### config.mk
export PLATFORM = asap7
export DESIGN_NAME = mmio_timer
export DESIGN_NICKNAME = d
export VERILOG_FILES = /design/src/rtl/riscv_pkg.sv /design/src/rtl/tick_gen.sv /design/src/rtl/mmio_timer.sv
export SDC_FILE = /design/constraint.sdc
export NUM_CORES = 1
export LEC_CHECK = 0
export ABC_AREA = 1
export BUFFER_PORTS_ARGS = -buffer_cell BUFx4_ASAP7_75t_R
export CORE_MARGIN = 3
export CORE_UTILIZATION = 45
export CORNER = BC
export DETAILED_ROUTE_END_ITERATION = 16
export GPL_TIMING_DRIVEN = 0
export PLACE_DENSITY = 0.72
export SETUP_SLACK_MARGIN = 30.0
export SYNTH_ARGS = -nofsm -noshare
export SYNTH_HDL_FRONTEND = slang
export SYNTH_SLANG_ARGS = --single-unit
### constraint.sdc
# times in ps, capacitances in fF
create_clock -name clk -period 930 [get_ports clk]
set_clock_uncertainty 20 [all_clocks]
set_input_delay 186 -clock clk [delete_from_list [all_inputs] [get_ports clk]]
set_output_delay 186 -clock clk [all_outputs]
set_load 1 [all_outputs]
### src/rtl/riscv_pkg.sv
// Shared register map for the memory-mapped machine timer: word offsets,
// ctrl/status bit positions and the mtimecmp reset value.
package riscv_pkg;

  typedef enum logic [2:0] {
    REG_MTIME_LO    = 3'd0,
    REG_MTIME_HI    = 3'd1,
    REG_MTIMECMP_LO = 3'd2,
    REG_MTIMECMP_HI = 3'd3,
    REG_CTRL        = 3'd4,
    REG_STATUS      = 3'd5,
    REG_RSVD6       = 3'd6,
    REG_RSVD7       = 3'd7
  } reg_off_e;

  localparam int CTRL_EN_BIT      = 0;
  localparam int STATUS_PEND_BIT  = 0;

  localparam logic [63:0] MTIMECMP_RST = 64'hFFFF_FFFF_FFFF_FFFF;

  // Place a single flag at a given bit position of a 32-bit register word.
  function automatic logic [31:0] flag_word(input logic flag, input int pos);
    logic [31:0] w;
    w = '0;
    w[pos] = flag;
    return w;
  endfunction

endpackage

### src/rtl/tick_gen.sv
// Prescaler: counts 0..Prescale-1 while enabled and emits a one-cycle tick
// on the terminal count.
module tick_gen #(
  parameter int Prescale = 1
) (
  input  logic clk,
  input  logic reset,
  input  logic en,
  input  logic clr,
  output logic tick
);

  logic [15:0] cnt;

  assign tick = en && (cnt == 16'(Prescale - 1));

  // Count stage: a ctrl write restarts the count even while disabled.
  always_ff @(posedge clk or posedge reset) begin
    if (reset) begin
      cnt <= '0;
    end else if (clr) begin
      cnt <= '0;
    end else if (en) begin
      cnt <= tick ? 16'd0 : cnt + 16'd1;
    end
  end

endmodule

### src/rtl/mmio_timer.sv
// Memory-mapped 64-bit machine timer with compare interrupt, decoded from a
// 32-byte register window on the core data port.
module mmio_timer
  import riscv_pkg::*;
#(
  parameter int               Width    = 32,
  parameter logic [Width-1:0] BaseAddr = 32'h0000_2000,
  parameter int               Prescale = 1
) (
  input  logic             clk,
  input  logic             reset,
  input  logic [Width-1:0] ALU_Result,
  input  logic             Mem_Write,
  input  logic [Width-1:0] Write_Data,
  output logic [Width-1:0] rd_data,
  output logic             sel,
  output logic             timer_irq
);

  logic [63:0] mtime;
  logic [63:0] mtimecmp;
  logic        en;
  logic        tick;
  logic        wr;
  logic        pending;
  logic [31:0] wdata;
  logic [31:0] rd_word;
  reg_off_e    off;
  logic        unused_bits;

  assign sel         = (ALU_Result[Width-1:5] == BaseAddr[Width-1:5]);
  assign wr          = sel && Mem_Write;
  assign off         = reg_off_e'(ALU_Result[4:2]);
  assign wdata       = Write_Data[31:0];
  assign unused_bits = ^{ALU_Result[1:0], Write_Data};

  // Unsigned 64-bit compare; gated by en so clearing en drops the request.
  assign pending = en && (mtime >= mtimecmp);

  tick_gen #(
    .Prescale(Prescale)
  ) u_tick_gen (
    .clk  (clk),
    .reset(reset),
    .en   (en),
    .clr  (wr && (off == REG_CTRL)),
    .tick (tick)
  );

  // Register stage: a software write to either mtime half wins over a tick.
  always_ff @(posedge clk or posedge reset) begin
    if (reset) begin
      mtime     <= '0;
      mtimecmp  <= MTIMECMP_RST;
      en        <= 1'b0;
      timer_irq <= 1'b0;
    end else begin
      timer_irq <= pending;
      if (wr && (off == REG_MTIME_LO)) begin
        mtime <= {mtime[63:32], wdata};
      end else if (wr && (off == REG_MTIME_HI)) begin
        mtime <= {wdata, mtime[31:0]};
      end else if (tick) begin
        mtime <= mtime + 64'd1;
      end
      if (wr && (off == REG_MTIMECMP_LO)) mtimecmp[31:0]  <= wdata;
      if (wr && (off == REG_MTIMECMP_HI)) mtimecmp[63:32] <= wdata;
      if (wr && (off == REG_CTRL))        en              <= wdata[CTRL_EN_BIT];
    end
  end

  always_comb begin
    rd_word = '0;
    if (sel) begin
      case (off)
        REG_MTIME_LO:    rd_word = mtime[31:0];
        REG_MTIME_HI:    rd_word = mtime[63:32];
        REG_MTIMECMP_LO: rd_word = mtimecmp[31:0];
        REG_MTIMECMP_HI: rd_word = mtimecmp[63:32];
        REG_CTRL:        rd_word = flag_word(en, CTRL_EN_BIT);
        REG_STATUS:      rd_word = flag_word(pending, STATUS_PEND_BIT);
        default:         rd_word = '0;
      endcase
    end
  end

  assign rd_data = Width'(rd_word);

endmodule

=== Yosys cells after proc, flatten, opt, wreduce, memory -nomap -nowiden ===
Cells that the tools add are included.

* Register bits: 146
* Input port bits: 67
* Output and inout bits: 34
* Word-level logic and storage cells: 41

* Add/subtract/negate cells: 2
* Magnitude comparators: 1
* Equality and inequality tests: 7
* Muxes and demuxes: 8
* Bitwise logic cells: 1
* Reduce and logical (&&, ||, !) cells: 15

{| class="wikitable"
|+ Operator list
! kind !! number
|-
| $pmux 32 s6 || 1
|-
| $mux 64 || 2
|-
| $add 64x1->64 const B || 1
|-
| $ge 64x64->1 || 1
|-
| $mux 32 || 2
|-
| $mux 16 || 3
|-
| $eq 27x9->1 const B || 1
|-
| $add 16x1->16 const B || 1
|-
| $logic_not 16->1 || 1
|-
| $logic_and 1x1->1 || 8
|-
| $eq 3x2->1 const B || 2
|-
| $eq 3x3->1 const B || 2
|-
| $reduce_bool 2->1 || 3
|-
| $reduce_and 2->1 || 2
|-
| $eq 3x1->1 const B || 1
|-
| $logic_not 3->1 || 1
|-
| $ne 2x2->1 const B || 1
|-
| $not 1->1 || 1
|}

=== Longest topological paths before layout ===
Gate-level depths: netlist of run 1.

* Word-level depth: 5
* Depth in mapped cells: 12
* Depth with buffers taken out: 12

=== Hierarchy ===
From an unflattened synthesis of run 1, not the netlist that was laid out.

* Cells, all modules: 1,497
* Area total of the unflattened synthesis: 185.224 µm²

{| class="wikitable"
|+ By module, submodules not included
! module !! times used !! cells an instance !! area an instance (µm²) !! sequential area each (µm²)
|-
| mmio_timer || 1 || 1,383 || 169.915 || 49.280
|-
| tick_gen || 1 || 114 || 15.309 || 6.065
|}

=== Least setup slack after synthesis of run 1 ===
Ideal clock, no wire load.

* Path type: input to output
* Start point: input port ALU_Result[4]
* End point: output port rd_data[20]
* Arrival time: 324.6 ps
* Data required time: 724.0 ps
* Setup slack: 399.4 ps
* Stages on the path: 6
* Path buffers: 1
* Cells stage by stage: INVx1 > AND3x1 > INVx1 > BUFx2 > OAI22x1 > OA21x2

* Cells in the longest elaborated chain, start to end: 3
* Elaborated cells on any way between the ends: 8
* Classes of those cells: eq/ne (5); mux (2); reduce/logical (1)

{| class="wikitable"
|+ Ends and longest elaborated chain
! element !! RTL line !! RTL
|-
| from (decl) || mmio_timer.sv:12 || <nowiki>input logic [Width-1:0] ALU_Result,</nowiki>
|-
| $eq 3x3->1, or another cell as far along || mmio_timer.sv:75 || <nowiki>case (off)</nowiki>
|-
| $pmux 32 s6 * || mmio_timer.sv:75 ||
|-
| $mux 32 * || mmio_timer.sv:74 || <nowiki>if (sel) begin</nowiki>
|-
| to (decl) || mmio_timer.sv:15 || <nowiki>output logic [Width-1:0] rd_data,</nowiki>
|}

Mark *: on every way between the ends. The rest lies on a longest branch, timed or not.

=== Worst setup path after layout of run 1 ===
* Start point: input port ALU_Result[4]
* End point: output port rd_data[17]

The elaborated chain is that of the path after synthesis.

==> results of run 1 <==
## area by class of cell
class,instances,area (sq um),share of cell area [%]
timing repair buffer,101,11.0,5.17
tap,148,4.32,2.04
tie,146,6.39,3.01
clock buffer,22,4.36,2.06
inverter,194,8.54,4.03
buffer,92,7.04,3.32
sequential,146,55.3,26.1
clock inverter,10,0.875,0.413
multi-input combinational,1083,114,53.9
## worst max-delay path: cells and delay by family
kind                   cells  cell delay [ps]
buffers and inverters      5              139
AO/OA/AOI/OAI              2               35
AND/OR/NAND/NOR            1               30
## placed cells by master (no fill, tap or decap), types with 38 or more instances in the layout
cell type / count
DFFASRHQNx1_ASAP7_75t_R: 146
BUFx2_ASAP7_75t_R: 81
INVx1_ASAP7_75t_R: 191
AO21x1_ASAP7_75t_R: 114
XOR2x2_ASAP7_75t_R: 50
AND2x2_ASAP7_75t_R: 41
NAND3x1_ASAP7_75t_R: 41
NAND2x1_ASAP7_75t_R: 193
BUFx4_ASAP7_75t_R: 99
AO32x1_ASAP7_75t_R: 41
TIEHIx1_ASAP7_75t_R: 146
OAI21x1_ASAP7_75t_R: 96
AND3x1_ASAP7_75t_R: 47
OA21x2_ASAP7_75t_R: 38
AOI21x1_ASAP7_75t_R: 65
NOR2x1_ASAP7_75t_R: 198
## where the power goes
group,total (W),leakage (nW),switching [W],internal [W]
clock network,0.000243,4.77,0.000105,0.000138
logic,0.0000430,116,0.0000267,0.0000161
registers,0.000179,17.6,0.0000000000167,0.000179
total,0.000465,139,0.000132,0.000333
## state kept, by name, summed over array words and instances, names as in the netlist
signal and flops:
u_tick_gen.cnt 16, mtimecmp 64, mtime 64, timer_irq 1, en 1
## stage by stage
| stage | util (%) | area (sq um) | hold WS (ps) | worst slack, ps |
|---|---|---|---|---|
| finish | 52.4 | 212 | 25.5 | 323 |
| global route | 52.4 | 212 | 27.4 | 318 |
| CTS | 52.4 | 212 | 25.3 | 327 |
| detailed placement | 51.1 | 207 | 25.1 | 327 |
| global placement | 50.9 | 206 | 24.3 | 121 |
| floorplan | - | 191 | 21.6 | 272 |
## routing by layer
| layer | GRT usage, % | vias up | wire length [um] |
|---|---|---|---|
| M3 | 18.0 | 1148 | 2540 |
| M2 | 19.1 | 8333 | 1750 |
| M6 | 0 | 0 | 5 |
| M1 | - | 5412 | - |
| M7 | 0 | - | 0 |
| M4 | 4.10 | 121 | 762 |
| M5 | 2.32 | 6 | 162 |
## kinds of logic after synthesis
kind of cell,synth area share [%]
and+or+nand+nor,31.2
AOI/OAI and AO/OA,23.5
buffers and inverters,8.40
DFF,29.9
xor gates and xnor gates,5.72
adders and majority gates,1.28
other,0.0236
## final timing paths
check | start | endpoint | slack (ps) | depth (start not counted)
min | u_tick_gen.cnt[13] | u_tick_gen.cnt[13] | 26 | 1
max in group asynchronous | reset | mtimecmp[22] | 640 | 4
min reg2reg | u_tick_gen.cnt[13] | u_tick_gen.cnt[13] | 26 | 1
max | ALU_Result[4] | rd_data[17] | 323 | 8
max reg2reg | mtime[13] | mtime[57] | 609 | 9
min in group asynchronous | reset | mtime[38] | 119 | 2
==> summary.log, run 1 <==
INFO  clocking       post_cts.repair.setup_buffers=0
INFO  sta            achievable-frequency=1.65GHz
INFO  run            maxCapViolCount=0
INFO  clocking       clkSlewWorstSetupHoldPaths=12ps
INFO  synth          ys_seq_elements=146
INFO  synth          yosysTopAreaCell=DFFASRHQNx1_ASAP7_75t_R
INFO  placed_design  placement.io_buffers=98
INFO  floorplanning  dieArea=691squm
INFO  synth          synth_largest_type_area_fraction=29.9%
INFO  clocking       htree_levels=4
INFO  finish         antenna-diode-count=0
INFO  setup_path     critical-path-slowest-cell=BUFx2_ASAP7_75t_R
INFO  setup_path     critPathArrivalTime=401ps
INFO  clocking       cts_tree=done
INFO  setup_path     cp-start-kind=primary input
INFO  grt            first_pass_grt_wire_length=7.73mm
INFO  outcome        run_status=complete, no violations
INFO  clocking       holdBufCountCts=0
INFO  placed_design  routabilityCongestion=0.618
INFO  pwr            vdd_ir_drop_max=1.22mV
INFO  synth          synth_area_leaders=DFFASRHQNx1_ASAP7_75t_R, NOR2x1_ASAP7_75t_R, NAND2x1_ASAP7_75t_R, OAI21x1_ASAP7_75t_R, AO21x1_ASAP7_75t_R
INFO  floorplanning  design.portCount=101
INFO  sta            unrepaired_setup_endpoints_after_global_routing=false
INFO  clocking       clock_path_buffers=2
INFO  synth          synth_area=185squm
INFO  clocking       cts_root_buffer=BUFx4_ASAP7_75t_R
INFO  sta            post-route-min-period=607ps
INFO  setup_path     worstPathRequired=724ps
INFO  sta            finalHoldViolations=0
INFO  clocking       number_of_cells_upsized_or_downsized_after_cts=0
INFO  finish         nFillCells=2170
INFO  synth          synthesis.instances=1516
INFO  finish         drive_gt1_share=22.7%
INFO  pwr            total_power=0.000465W
INFO  synth          async_reset_ff_share=100%
INFO  synth          ys.flop_type=DFFASRHQNx1_ASAP7_75t_R
INFO  sta            setup_viol=0
INFO  clocking       number_of_clock_buffers_inserted_by_tritoncts=17
INFO  drt            drcViolationCount=0
INFO  pwr            pwr_density_cell=2190nW/um^2
INFO  pwr            total_leakage_power=139nW
INFO  sta            fin_tns_setup=0ps
INFO  drt            avgRoutedWirePerCell=2.69um
INFO  grt            first_global_vias=13200
INFO  placed_design  dp_cells=1910
INFO  synth          synth.lib_cells_used.distinct=38
INFO  drt            route.detailed.vias_per_inst=7.73
INFO  floorplanning  initial_core_util=45.8%
INFO  synth          most_frequent_cell_after_synthesis=NOR2x1_ASAP7_75t_R
INFO  finish         layout.nets=1848
INFO  drt            ant_nets=0
INFO  drt            initial_drt_pass_iterations=5
INFO  floorplanning  die_height=26.3um
INFO  drt            finalWirelength=5.22mm
INFO  setup_path     worst-path-max-fanout=10
INFO  synth          yosysWarnings=1
INFO  setup_path     cell_by_cell_trace_of_the_critical_path=BUFx4 > INVx1 > AND3x1 > INVx1 > BUFx2 > OAI22x1 > OA21x2 > BUFx4
INFO  synth          sequential_cell_area_fraction_in_the_yosys_report=29.9%
INFO  drt            vias=15000
INFO  worst_hold_path timing.hold.worst.class=register to register
INFO  finish         layout.cells.non_filler=1942
INFO  clocking       tritoncts_num_sinks=146
INFO  floorplanning  placementRows=74
INFO  sta            worst-slew-pin-transition=131ps
INFO  sta            timing.slew.headroom=59.1%
INFO  setup_path     criticalPathCategory=primary input to primary output
INFO  synth          synth_area_per_inst=0.122squm
INFO  grt            grt_remaining_overflow=0
INFO  grt            largest_net_degree_at_the_start_of_global_routing=40
INFO  setup_path     cpPeakStageDelay=48ps
INFO  clocking       clock_latency_on_the_worst_skew_pair=70ps
INFO  sta            finalMaxSlewViolations=0
INFO  finish         syn_to_final_growth=14.5%
INFO  placed_design  dp_hpwl=4.10mm
INFO  synth          synth.top_cells.by_count=NOR2x1_ASAP7_75t_R, NAND2x1_ASAP7_75t_R, INVx1_ASAP7_75t_R
INFO  grt            grt_use_total=8.94%
INFO  drt            drt-initial-drc-count=300
INFO  floorplanning  die_width=26.3um
INFO  floorplanning  placeable_core_region=405squm
INFO  sta            min_period_over_period=65.3%
INFO  setup_path     worstSetupEndpointType=primary output
(Power assumes the default switching activity.)
==> run 2: changes to the inputs <==
- ABC_AREA: 1 -> 0
- PLACE_DENSITY: 0.72 -> 0.73
- clock period: 930 -> 570 ps (I/O delays scaled with it)
==> summary.log, run 2 <==
INFO  outcome        run_status=complete, no violations [unchanged]
INFO  sta            min_period_over_period=84.8%
INFO  sta            setup_viol=0 [unchanged]
INFO  grt            grt_use_total=9.03% [was 8.94%]
INFO  pwr            switching_power=0.000209W [was 0.000132 W]
INFO  floorplanning  placementRows=67 [was 74]
INFO  synth          synthesis.instances=1120 [was 1516]
INFO  pwr            power_switching_share=27.7% [was 28.4%]
INFO  sta            timing.slew.headroom=56.8% [was 59.1%]
INFO  grt            first_pass_grt_wire_length=6.63mm [was 7.73 mm]
INFO  drt            drcViolationCount=0 [unchanged]
INFO  clocking       clock_latency_on_the_worst_skew_pair=66ps [was 70 ps]
INFO  placed_design  placement.io_buffers=98 [unchanged]
INFO  finish         biggestRegsByFlops=mtime (64), mtimecmp (64), u_tick_gen.cnt (16) [unchanged]
INFO  synth          most_frequent_cell_after_synthesis=DFFASRHQNx1_ASAP7_75t_R [was NOR2x1_ASAP7_75t_R]
INFO  setup_path     critical-path-slowest-cell=DFFASRHQNx1_ASAP7_75t_R [was BUFx2_ASAP7_75t_R]
INFO  grt            grt_remaining_overflow=0 [unchanged]
INFO  pwr            total_leakage_power=113nW [was 139 nW]
INFO  setup_path     worst-path-max-fanout=6 [was 10]
INFO  setup_path     most_common_cell_on_crit_path=OA211x2_ASAP7_75t_R
INFO  clocking       cts_root_buffer=BUFx4_ASAP7_75t_R [unchanged]
INFO  setup_path     worstSetupEndpointType=primary output [unchanged]
INFO  placed_design  dp_hpwl=3.39mm [was 4.10 mm]
INFO  clocking       clock_path_buffers=2 [unchanged]
INFO  synth          sequential_cell_area_fraction_in_the_yosys_report=36.3% [was 29.9%]
INFO  floorplanning  die_height=24.4um [was 26.3 um]
INFO  setup_path     critPathArrivalTime=349ps [was 401 ps]
INFO  clocking       number_of_clock_buffers_inserted_by_tritoncts=17 [unchanged]
INFO  pwr            clockPowerShare=51.3% [was 52.3%]
INFO  drt            drt-initial-drc-count=299 [was 300]
INFO  sta            achievable-frequency=2.07GHz
INFO  drt            initial_drt_pass_iterations=4 [was 5]
INFO  drt            ant_nets=0 [unchanged]
INFO  finish         final_core_util=53.8% [was 52.4%]
INFO  floorplanning  dieArea=596squm [was 691 sq um]
INFO  clocking       holdBufCountCts=0 [unchanged]
INFO  pwr            intPower=0.000546W [was 0.000333 W]
INFO  floorplanning  die_width=24.4um [was 26.3 um]
INFO  sta            layout_setup_ws=86.8ps [was 323 ps]
INFO  setup_path     worstPathBufferInverterCount=2 [was 5]
INFO  clocking       post_cts.repair.setup_buffers=0 [unchanged]
INFO  sta            worst-slew-pin-transition=138ps [was 131 ps]
INFO  finish         nFillCells=1813 [was 2170]
INFO  drt            vias=12800 [was 15000]
INFO  floorplanning  initial_core_util=46.0% [was 45.8%]
INFO  finish         final-seq-area=55.3squm [unchanged]
INFO  synth          ys.flop_type=DFFASRHQNx1_ASAP7_75t_R [unchanged]
INFO  pwr            vdd_ir_drop_max=1.93mV [was 1.22 mV]
INFO  run            maxCapViolCount=0 [unchanged]
INFO  synth          synth.top_cells.by_count=DFFASRHQNx1_ASAP7_75t_R, OA21x2_ASAP7_75t_R, INVx1_ASAP7_75t_R [was NOR2x1_ASAP7_75t_R, NAND2x1_ASAP7_75t_R, INVx1_ASAP7_75t_R]
INFO  synth          synth_largest_type_area_fraction=36.3% [was 29.9%]
INFO  finish         syn_to_final_growth=17.1% [was 14.5%]
INFO  placed_design  routabilityCongestion=0.595 [was 0.618]
INFO  synth          ys_seq_elements=146 [unchanged]
INFO  sta            finalMaxSlewViolations=0 [unchanged]
INFO  clocking       number_of_cells_upsized_or_downsized_after_cts=0 [unchanged]
INFO  pwr            pwr_density_cell=4220nW/um^2 [was 2190 nW/um^2]
INFO  placed_design  pre_cts_slack=107ps [was 327 ps]
INFO  synth          synth_area=153squm [was 185 sq um]
INFO  finish         layout.cells.most_common_list=DFFASRHQNx1_ASAP7_75t_R, TIEHIx1_ASAP7_75t_R, OA21x2_ASAP7_75t_R, BUFx4_ASAP7_75t_R, INVx1_ASAP7_75t_R [was NOR2x1_ASAP7_75t_R, NAND2x1_ASAP7_75t_R, INVx1_ASAP7_75t_R, DFFASRHQNx1_ASAP7_75t_R, TIEHIx1_ASAP7_75t_R]
INFO  synth          async_reset_ff_share=100% [unchanged]
INFO  clocking       tritoncts_num_sinks=146 [unchanged]
INFO  drt            finalWirelength=4.55mm [was 5.22 mm]
INFO  synth          yosysWarnings=1 [unchanged]
INFO  pwr            portion_of_total_power_attributed_to_combinational_logic=9.9% [was 9.3%]
INFO  sta            finalHoldViolations=0 [unchanged]
INFO  setup_path     worstPathRequired=436ps [was 724 ps]
INFO  sta            post-route-min-period=483ps
INFO  finish         antenna-diode-count=0 [unchanged]
INFO  synth          yosysTopAreaCell=DFFASRHQNx1_ASAP7_75t_R [unchanged]
INFO  grt            largest_net_degree_at_the_start_of_global_routing=62 [was 40]
INFO  finish         layout.nets=1451 [was 1848]
INFO  synth          synth_area_per_inst=0.136squm [was 0.122 sq um]
INFO  setup_path     cpPeakStageDelay=39ps [was 48 ps]
INFO  setup_path     cp-start-kind=register [was primary input]
INFO  clocking       htree_levels=4 [unchanged]
INFO  pwr            pwr-share-seq=38.9% [was 38.5%]
INFO  finish         area_taken_by_multi_input_logic_gates=86.6squm [was 114 sq um]
INFO  synth          synth.lib_cells_used.distinct=37 [was 38]
INFO  drt            avgRoutedWirePerCell=2.97um [was 2.69 um]
INFO  floorplanning  placeable_core_region=332squm [was 405 sq um]
INFO  setup_path     cell_by_cell_trace_of_the_critical_path=BUFx2 > XNOR2x2 > AND4x1 > OA211x2 > OA211x2 > OR4x1 > AO21x1 > AO221x1 > AO22x1 > BUFx4 [was BUFx4 > INVx1 > AND3x1 > INVx1 > BUFx2 > OAI22x1 > OA21x2 > BUFx4]
INFO  grt            first_global_vias=11100 [was 13200]
INFO  clocking       cts_tree=done [unchanged]
INFO  clocking       clkSlewWorstSetupHoldPaths=13ps [was 12 ps]
INFO  sta            fin_tns_setup=0ps [unchanged]
INFO  setup_path     critical-path-top-delay-family=compound AO/OA/AOI/OAI gates [was buffers and inverters]
INFO  setup_path     criticalPathCategory=register to primary output [was primary input to primary output]
INFO  drt            route.detailed.vias_per_inst=8.37 [was 7.73]
INFO  floorplanning  design.portCount=101 [unchanged]
INFO  synth          synth_area_leaders=DFFASRHQNx1_ASAP7_75t_R, OA21x2_ASAP7_75t_R, OAI22x1_ASAP7_75t_R, NAND2x1_ASAP7_75t_R, XNOR2x2_ASAP7_75t_R [was DFFASRHQNx1_ASAP7_75t_R, NOR2x1_ASAP7_75t_R, NAND2x1_ASAP7_75t_R, OAI21x1_ASAP7_75t_R, AO21x1_ASAP7_75t_R]
INFO  finish         drive_gt1_share=36.1% [was 22.7%]
INFO  sta            unrepaired_setup_endpoints_after_global_routing=false [unchanged]
INFO  worst_hold_path timing.hold.worst.class=register to register [unchanged]
-- run 2: worst min-delay path: cells and delay by family, from the launching register on --
family / cells / cell delay, ps
AOI/OAI and AO/OA: 1 / 12
and+or+nand+nor: 1 / 7
DFF: 1 / 44
-- run 2: cell families (layout without fill, tap and decap cells) --
group,count (synthesis),count (layout),share of synthesized area [%]
other cells,1,146,0.0287
buf+inv,185,317,6.97
simple gates,308,308,18.5
flops,146,146,36.3
xor+xnor,57,57,5.99
fa+ha+maj,5,5,0.430
compound gates,418,418,31.8
-- run 2: final timing paths --
| kind | startpoint | endpoint | slack, ps | cells past startpoint |
|---|---|---|---|---|
| worst max-delay path | mtime[28] | rd_data[0] | 87 | 10 |
| min in group asynchronous | reset | mtime[12] | 48 | 2 |
| worst max register to register | mtime[0] | mtime[51] | 190 | 10 |
| max in group asynchronous | reset | mtimecmp[62] | 370 | 3 |
| worst min register to register | mtimecmp[0] | mtimecmp[0] | 31 | 2 |
| worst min-delay path | mtimecmp[0] | mtimecmp[0] | 31 | 2 |
-- run 2: layer usage --
layer  vias up  GRT usage (%)  routed length (um)
M1        4424              -                   -
M2        7132           19.5                1470
M3        1136           17.8                2160
M4         114           4.54                 777
M5           2           2.16                 141
M6           0              0                   0
M7           -              0                   0
-- run 2: stage by stage --
| step | std cells | total power [W] | instance area [sq um] | hold slack (ps) |
|---|---|---|---|---|
| after detailed placement | 1499 | 0.000374 | 174 | 30.4 |
| after global routing | 1531 | 0.000771 | 179 | 32.7 |
| final | 1531 | 0.000755 | 179 | 30.8 |
| after global placement | 1497 | 0.000372 | 173 | 30.5 |
| after CTS | 1531 | 0.000755 | 179 | 31.0 |
| after floorplan | 1265 | 0.000344 | 159 | 24.6 |
-- run 2: power by group through the flow --
stage / sequential [W] / clock [W] / combinational, W
after detailed placement: 0.000300 / 0 / 0.0000735
final: 0.000293 / 0.000387 / 0.0000744
after floorplan: 0.000300 / 0 / 0.0000433
after CTS: 0.000293 / 0.000388 / 0.0000737
after global routing: 0.000293 / 0.000400 / 0.0000778
after global placement: 0.000301 / 0 / 0.0000709
-- run 2: cell type report --
cell class / instances / share of cell area (%)
Clock inverter: 7 / 0.310
Tap cell: 134 / 2.19
Sequential cell: 146 / 31.0
Timing Repair Buffer: 100 / 5.96
Multi-Input combinational cell: 788 / 48.5
Clock buffer: 25 / 2.56
Tie cell: 146 / 3.57
Buffer: 86 / 3.53
Inverter: 99 / 2.45
==> run 3: changes to the inputs <==
- clock period: 570 -> 504 ps (I/O delays scaled with it)
==> summary.log, run 3 (synthesis gave the netlist of run 2 again) <==
INFO  floorplanning  die_width=24.4um [unchanged]
INFO  grt            first_pass_grt_wire_length=6.63mm [unchanged]
INFO  placed_design  placed_area=174squm [unchanged]
INFO  setup_path     timing.rr.start=mtime[0] [unchanged]
INFO  grt            grt_use_total=9.03% [unchanged]
INFO  finish         drive_gt1_share=36.3% [was 36.1%]
INFO  setup_path     worst-path-max-fanout=6 [unchanged]
INFO  finish         layout.nets=1455 [was 1451]
INFO  drt            vias=12800 [about the same]
INFO  floorplanning  die_height=24.4um [unchanged]
INFO  drt            ant_nets=0 [unchanged]
INFO  floorplanning  dieArea=596squm [unchanged]
INFO  clocking       holdBufCountCts=0 [unchanged]
INFO  floorplanning  initial_core_util=46.0% [unchanged]
INFO  sta            timing.slew.headroom=56.9% [was 56.8%]
INFO  run            maxCapViolCount=0 [unchanged]
INFO  floorplanning  placementRows=67 [unchanged]
INFO  grt            grt_remaining_overflow=0 [unchanged]
INFO  clocking       clkSlewWorstSetupHoldPaths=13ps [about the same]
INFO  worst_hold_path min-delay-start=mtimecmp[0] [unchanged]
INFO  placed_design  dp_cells=1499 [unchanged]
INFO  drt            drt-initial-drc-count=309 [was 299]
INFO  clocking       clock_latency_on_the_worst_skew_pair=66ps [about the same]
INFO  sta            achievable-frequency=2.14GHz
INFO  setup_path     criticalPathCategory=register to primary output [unchanged]
INFO  worst_hold_path hold-path-endpoint=mtimecmp[0] [unchanged]
INFO  clocking       htree_levels=4 [unchanged]
INFO  setup_path     worstPathRequired=383ps [was 436 ps]
INFO  setup_path     count_of_cells_along_the_worst_register_to_register_path=10 [unchanged]
INFO  clocking       tritoncts_num_sinks=146 [unchanged]
INFO  grt            first_global_vias=11100 [unchanged]
INFO  finish         syn_to_final_growth=17.3% [was 17.1%]
INFO  drt            finalWirelength=4.55mm [about the same]
INFO  setup_path     crit-reg2reg-capture=mtime[51] [unchanged]
INFO  finish         layout.cell_area.non_filler=179squm [about the same]
INFO  floorplanning  placeable_core_region=332squm [unchanged]
INFO  clocking       cts_tree=done [unchanged]
INFO  clocking       cts_root_buffer=BUFx4_ASAP7_75t_R [unchanged]
INFO  setup_path     cp-start-kind=register [unchanged]
INFO  clocking       number_of_clock_buffers_inserted_by_tritoncts=17 [unchanged]
INFO  sta            finalHoldViolations=0 [unchanged]
INFO  clocking       clock_path_buffers=2 [unchanged]
INFO  pwr            vdd_ir_drop_max=2.19mV [was 1.93 mV]
INFO  setup_path     worstSetupEndpointType=primary output [unchanged]
INFO  placed_design  placement.io_buffers=98 [unchanged]
INFO  sta            setup_viol=0 [unchanged]
INFO  grt            largest_net_degree_at_the_start_of_global_routing=62 [unchanged]
INFO  finish         antenna-diode-count=0 [unchanged]
INFO  drt            route.detailed.vias_per_inst=8.34 [was 8.37]
INFO  sta            worst-slew-pin-transition=138ps [about the same]
INFO  floorplanning  design.portCount=101 [unchanged]
INFO  pwr            total_leakage_power=114nW [was 113 nW]
INFO  drt            drcViolationCount=0 [unchanged]
INFO  placed_design  routabilityCongestion=0.595 [unchanged]
INFO  worst_hold_path whs_path_cells=2 [unchanged]
INFO  sta            finalMaxSlewViolations=0 [unchanged]
INFO  finish         layout.cells.most_common_list=DFFASRHQNx1_ASAP7_75t_R, TIEHIx1_ASAP7_75t_R, OA21x2_ASAP7_75t_R, BUFx4_ASAP7_75t_R, INVx1_ASAP7_75t_R [unchanged]
INFO  finish         final_core_util=53.9% [was 53.8%]
INFO  pwr            pwr_density_cell=4770nW/um^2 [was 4220 nW/um^2]
INFO  placed_design  dp_hpwl=3.39mm [unchanged]
INFO  drt            initial_drt_pass_iterations=4 [unchanged]
INFO  outcome        run_status=complete, no violations [unchanged]
INFO  finish         layout.cells.non_filler=1535 [was 1531]
INFO  finish         biggestRegsByFlops=mtime (64), mtimecmp (64), u_tick_gen.cnt (16) [unchanged]
INFO  worst_hold_path timing.hold.worst.class=register to register [unchanged]
INFO  sta            unrepaired_setup_endpoints_after_global_routing=false [unchanged]
INFO  sta            min_period_over_period=92.8%
INFO  setup_path     ff2ff_setup_slack=125ps [was 190 ps]
INFO  sta            post-route-min-period=468ps
INFO  drt            avgRoutedWirePerCell=2.97um [about the same]
INFO  setup_path     critPathArrivalTime=347ps [was 349 ps]
INFO  sta            fin_tns_setup=0ps [unchanged]
==> run 3: metrics by stage <==
stage	power, W	worst slack, ps	hold WS, ps
global route	0.000872	30.0	32.7
CTS	0.000854	31.7	31.0
floorplan	0.000389	120	24.6
global placement	0.000421	59.6	30.5
finish	0.000854	36.4	30.7
detailed placement	0.000422	67.5	30.4
==> run 3: worst max-delay path by stage <==
stage	start	to
floorplan	ALU_Result[14]	rd_data[10]
global placement	reset	mtimecmp[62]
detailed placement	ALU_Result[14]	rd_data[4]
CTS	mtime[28]	rd_data[0]
global route	mtime[30]	rd_data[0]
finish	mtime[30]	rd_data[0]
==> run 3: timing repair <==
action	4_1_cts	5_1_grt
endpoints found under the setup margin	0	1
resized for setup	0	3
setup buffers	0	4
==> run 3: cell type report <==
cell class,instances,area (sq um)
clock inverter,7,0.554
fill,1811,153
inverter,99,4.37
multi-input combinational,788,86.6
clock buffer,25,4.58
buffer,86,6.34
tap,134,3.91
tie,146,6.39
timing repair buffer,104,11.0
sequential,146,55.3
==> run 3: power breakdown <==
part           internal (W)  switching [W]
Combinational     0.0000338      0.0000502
Clock              0.000256       0.000182
Sequential         0.000327     0.00000442
==> run 3: critical path, cell delays in order, from the launching register on <==
cell and delay, ps:
DFFASRHQNx1_ASAP7_75t_R 39, BUFx2_ASAP7_75t_R 22, XNOR2x2_ASAP7_75t_R 27, AND4x1_ASAP7_75t_R 20, OA211x2_ASAP7_75t_R 29, OA211x2_ASAP7_75t_R 27, OR4x1_ASAP7_75t_R 29, AO21x1_ASAP7_75t_R 18
AO221x2_ASAP7_75t_R 28, AO22x1_ASAP7_75t_R 21, BUFx4_ASAP7_75t_R 19
==> run 3: layer usage <==
metal,track usage [%],wire (um)
M2,19.5,1480
M3,17.8,2160
M4,4.54,755
M5,2.16,149
M6,0,0
M7,0,0
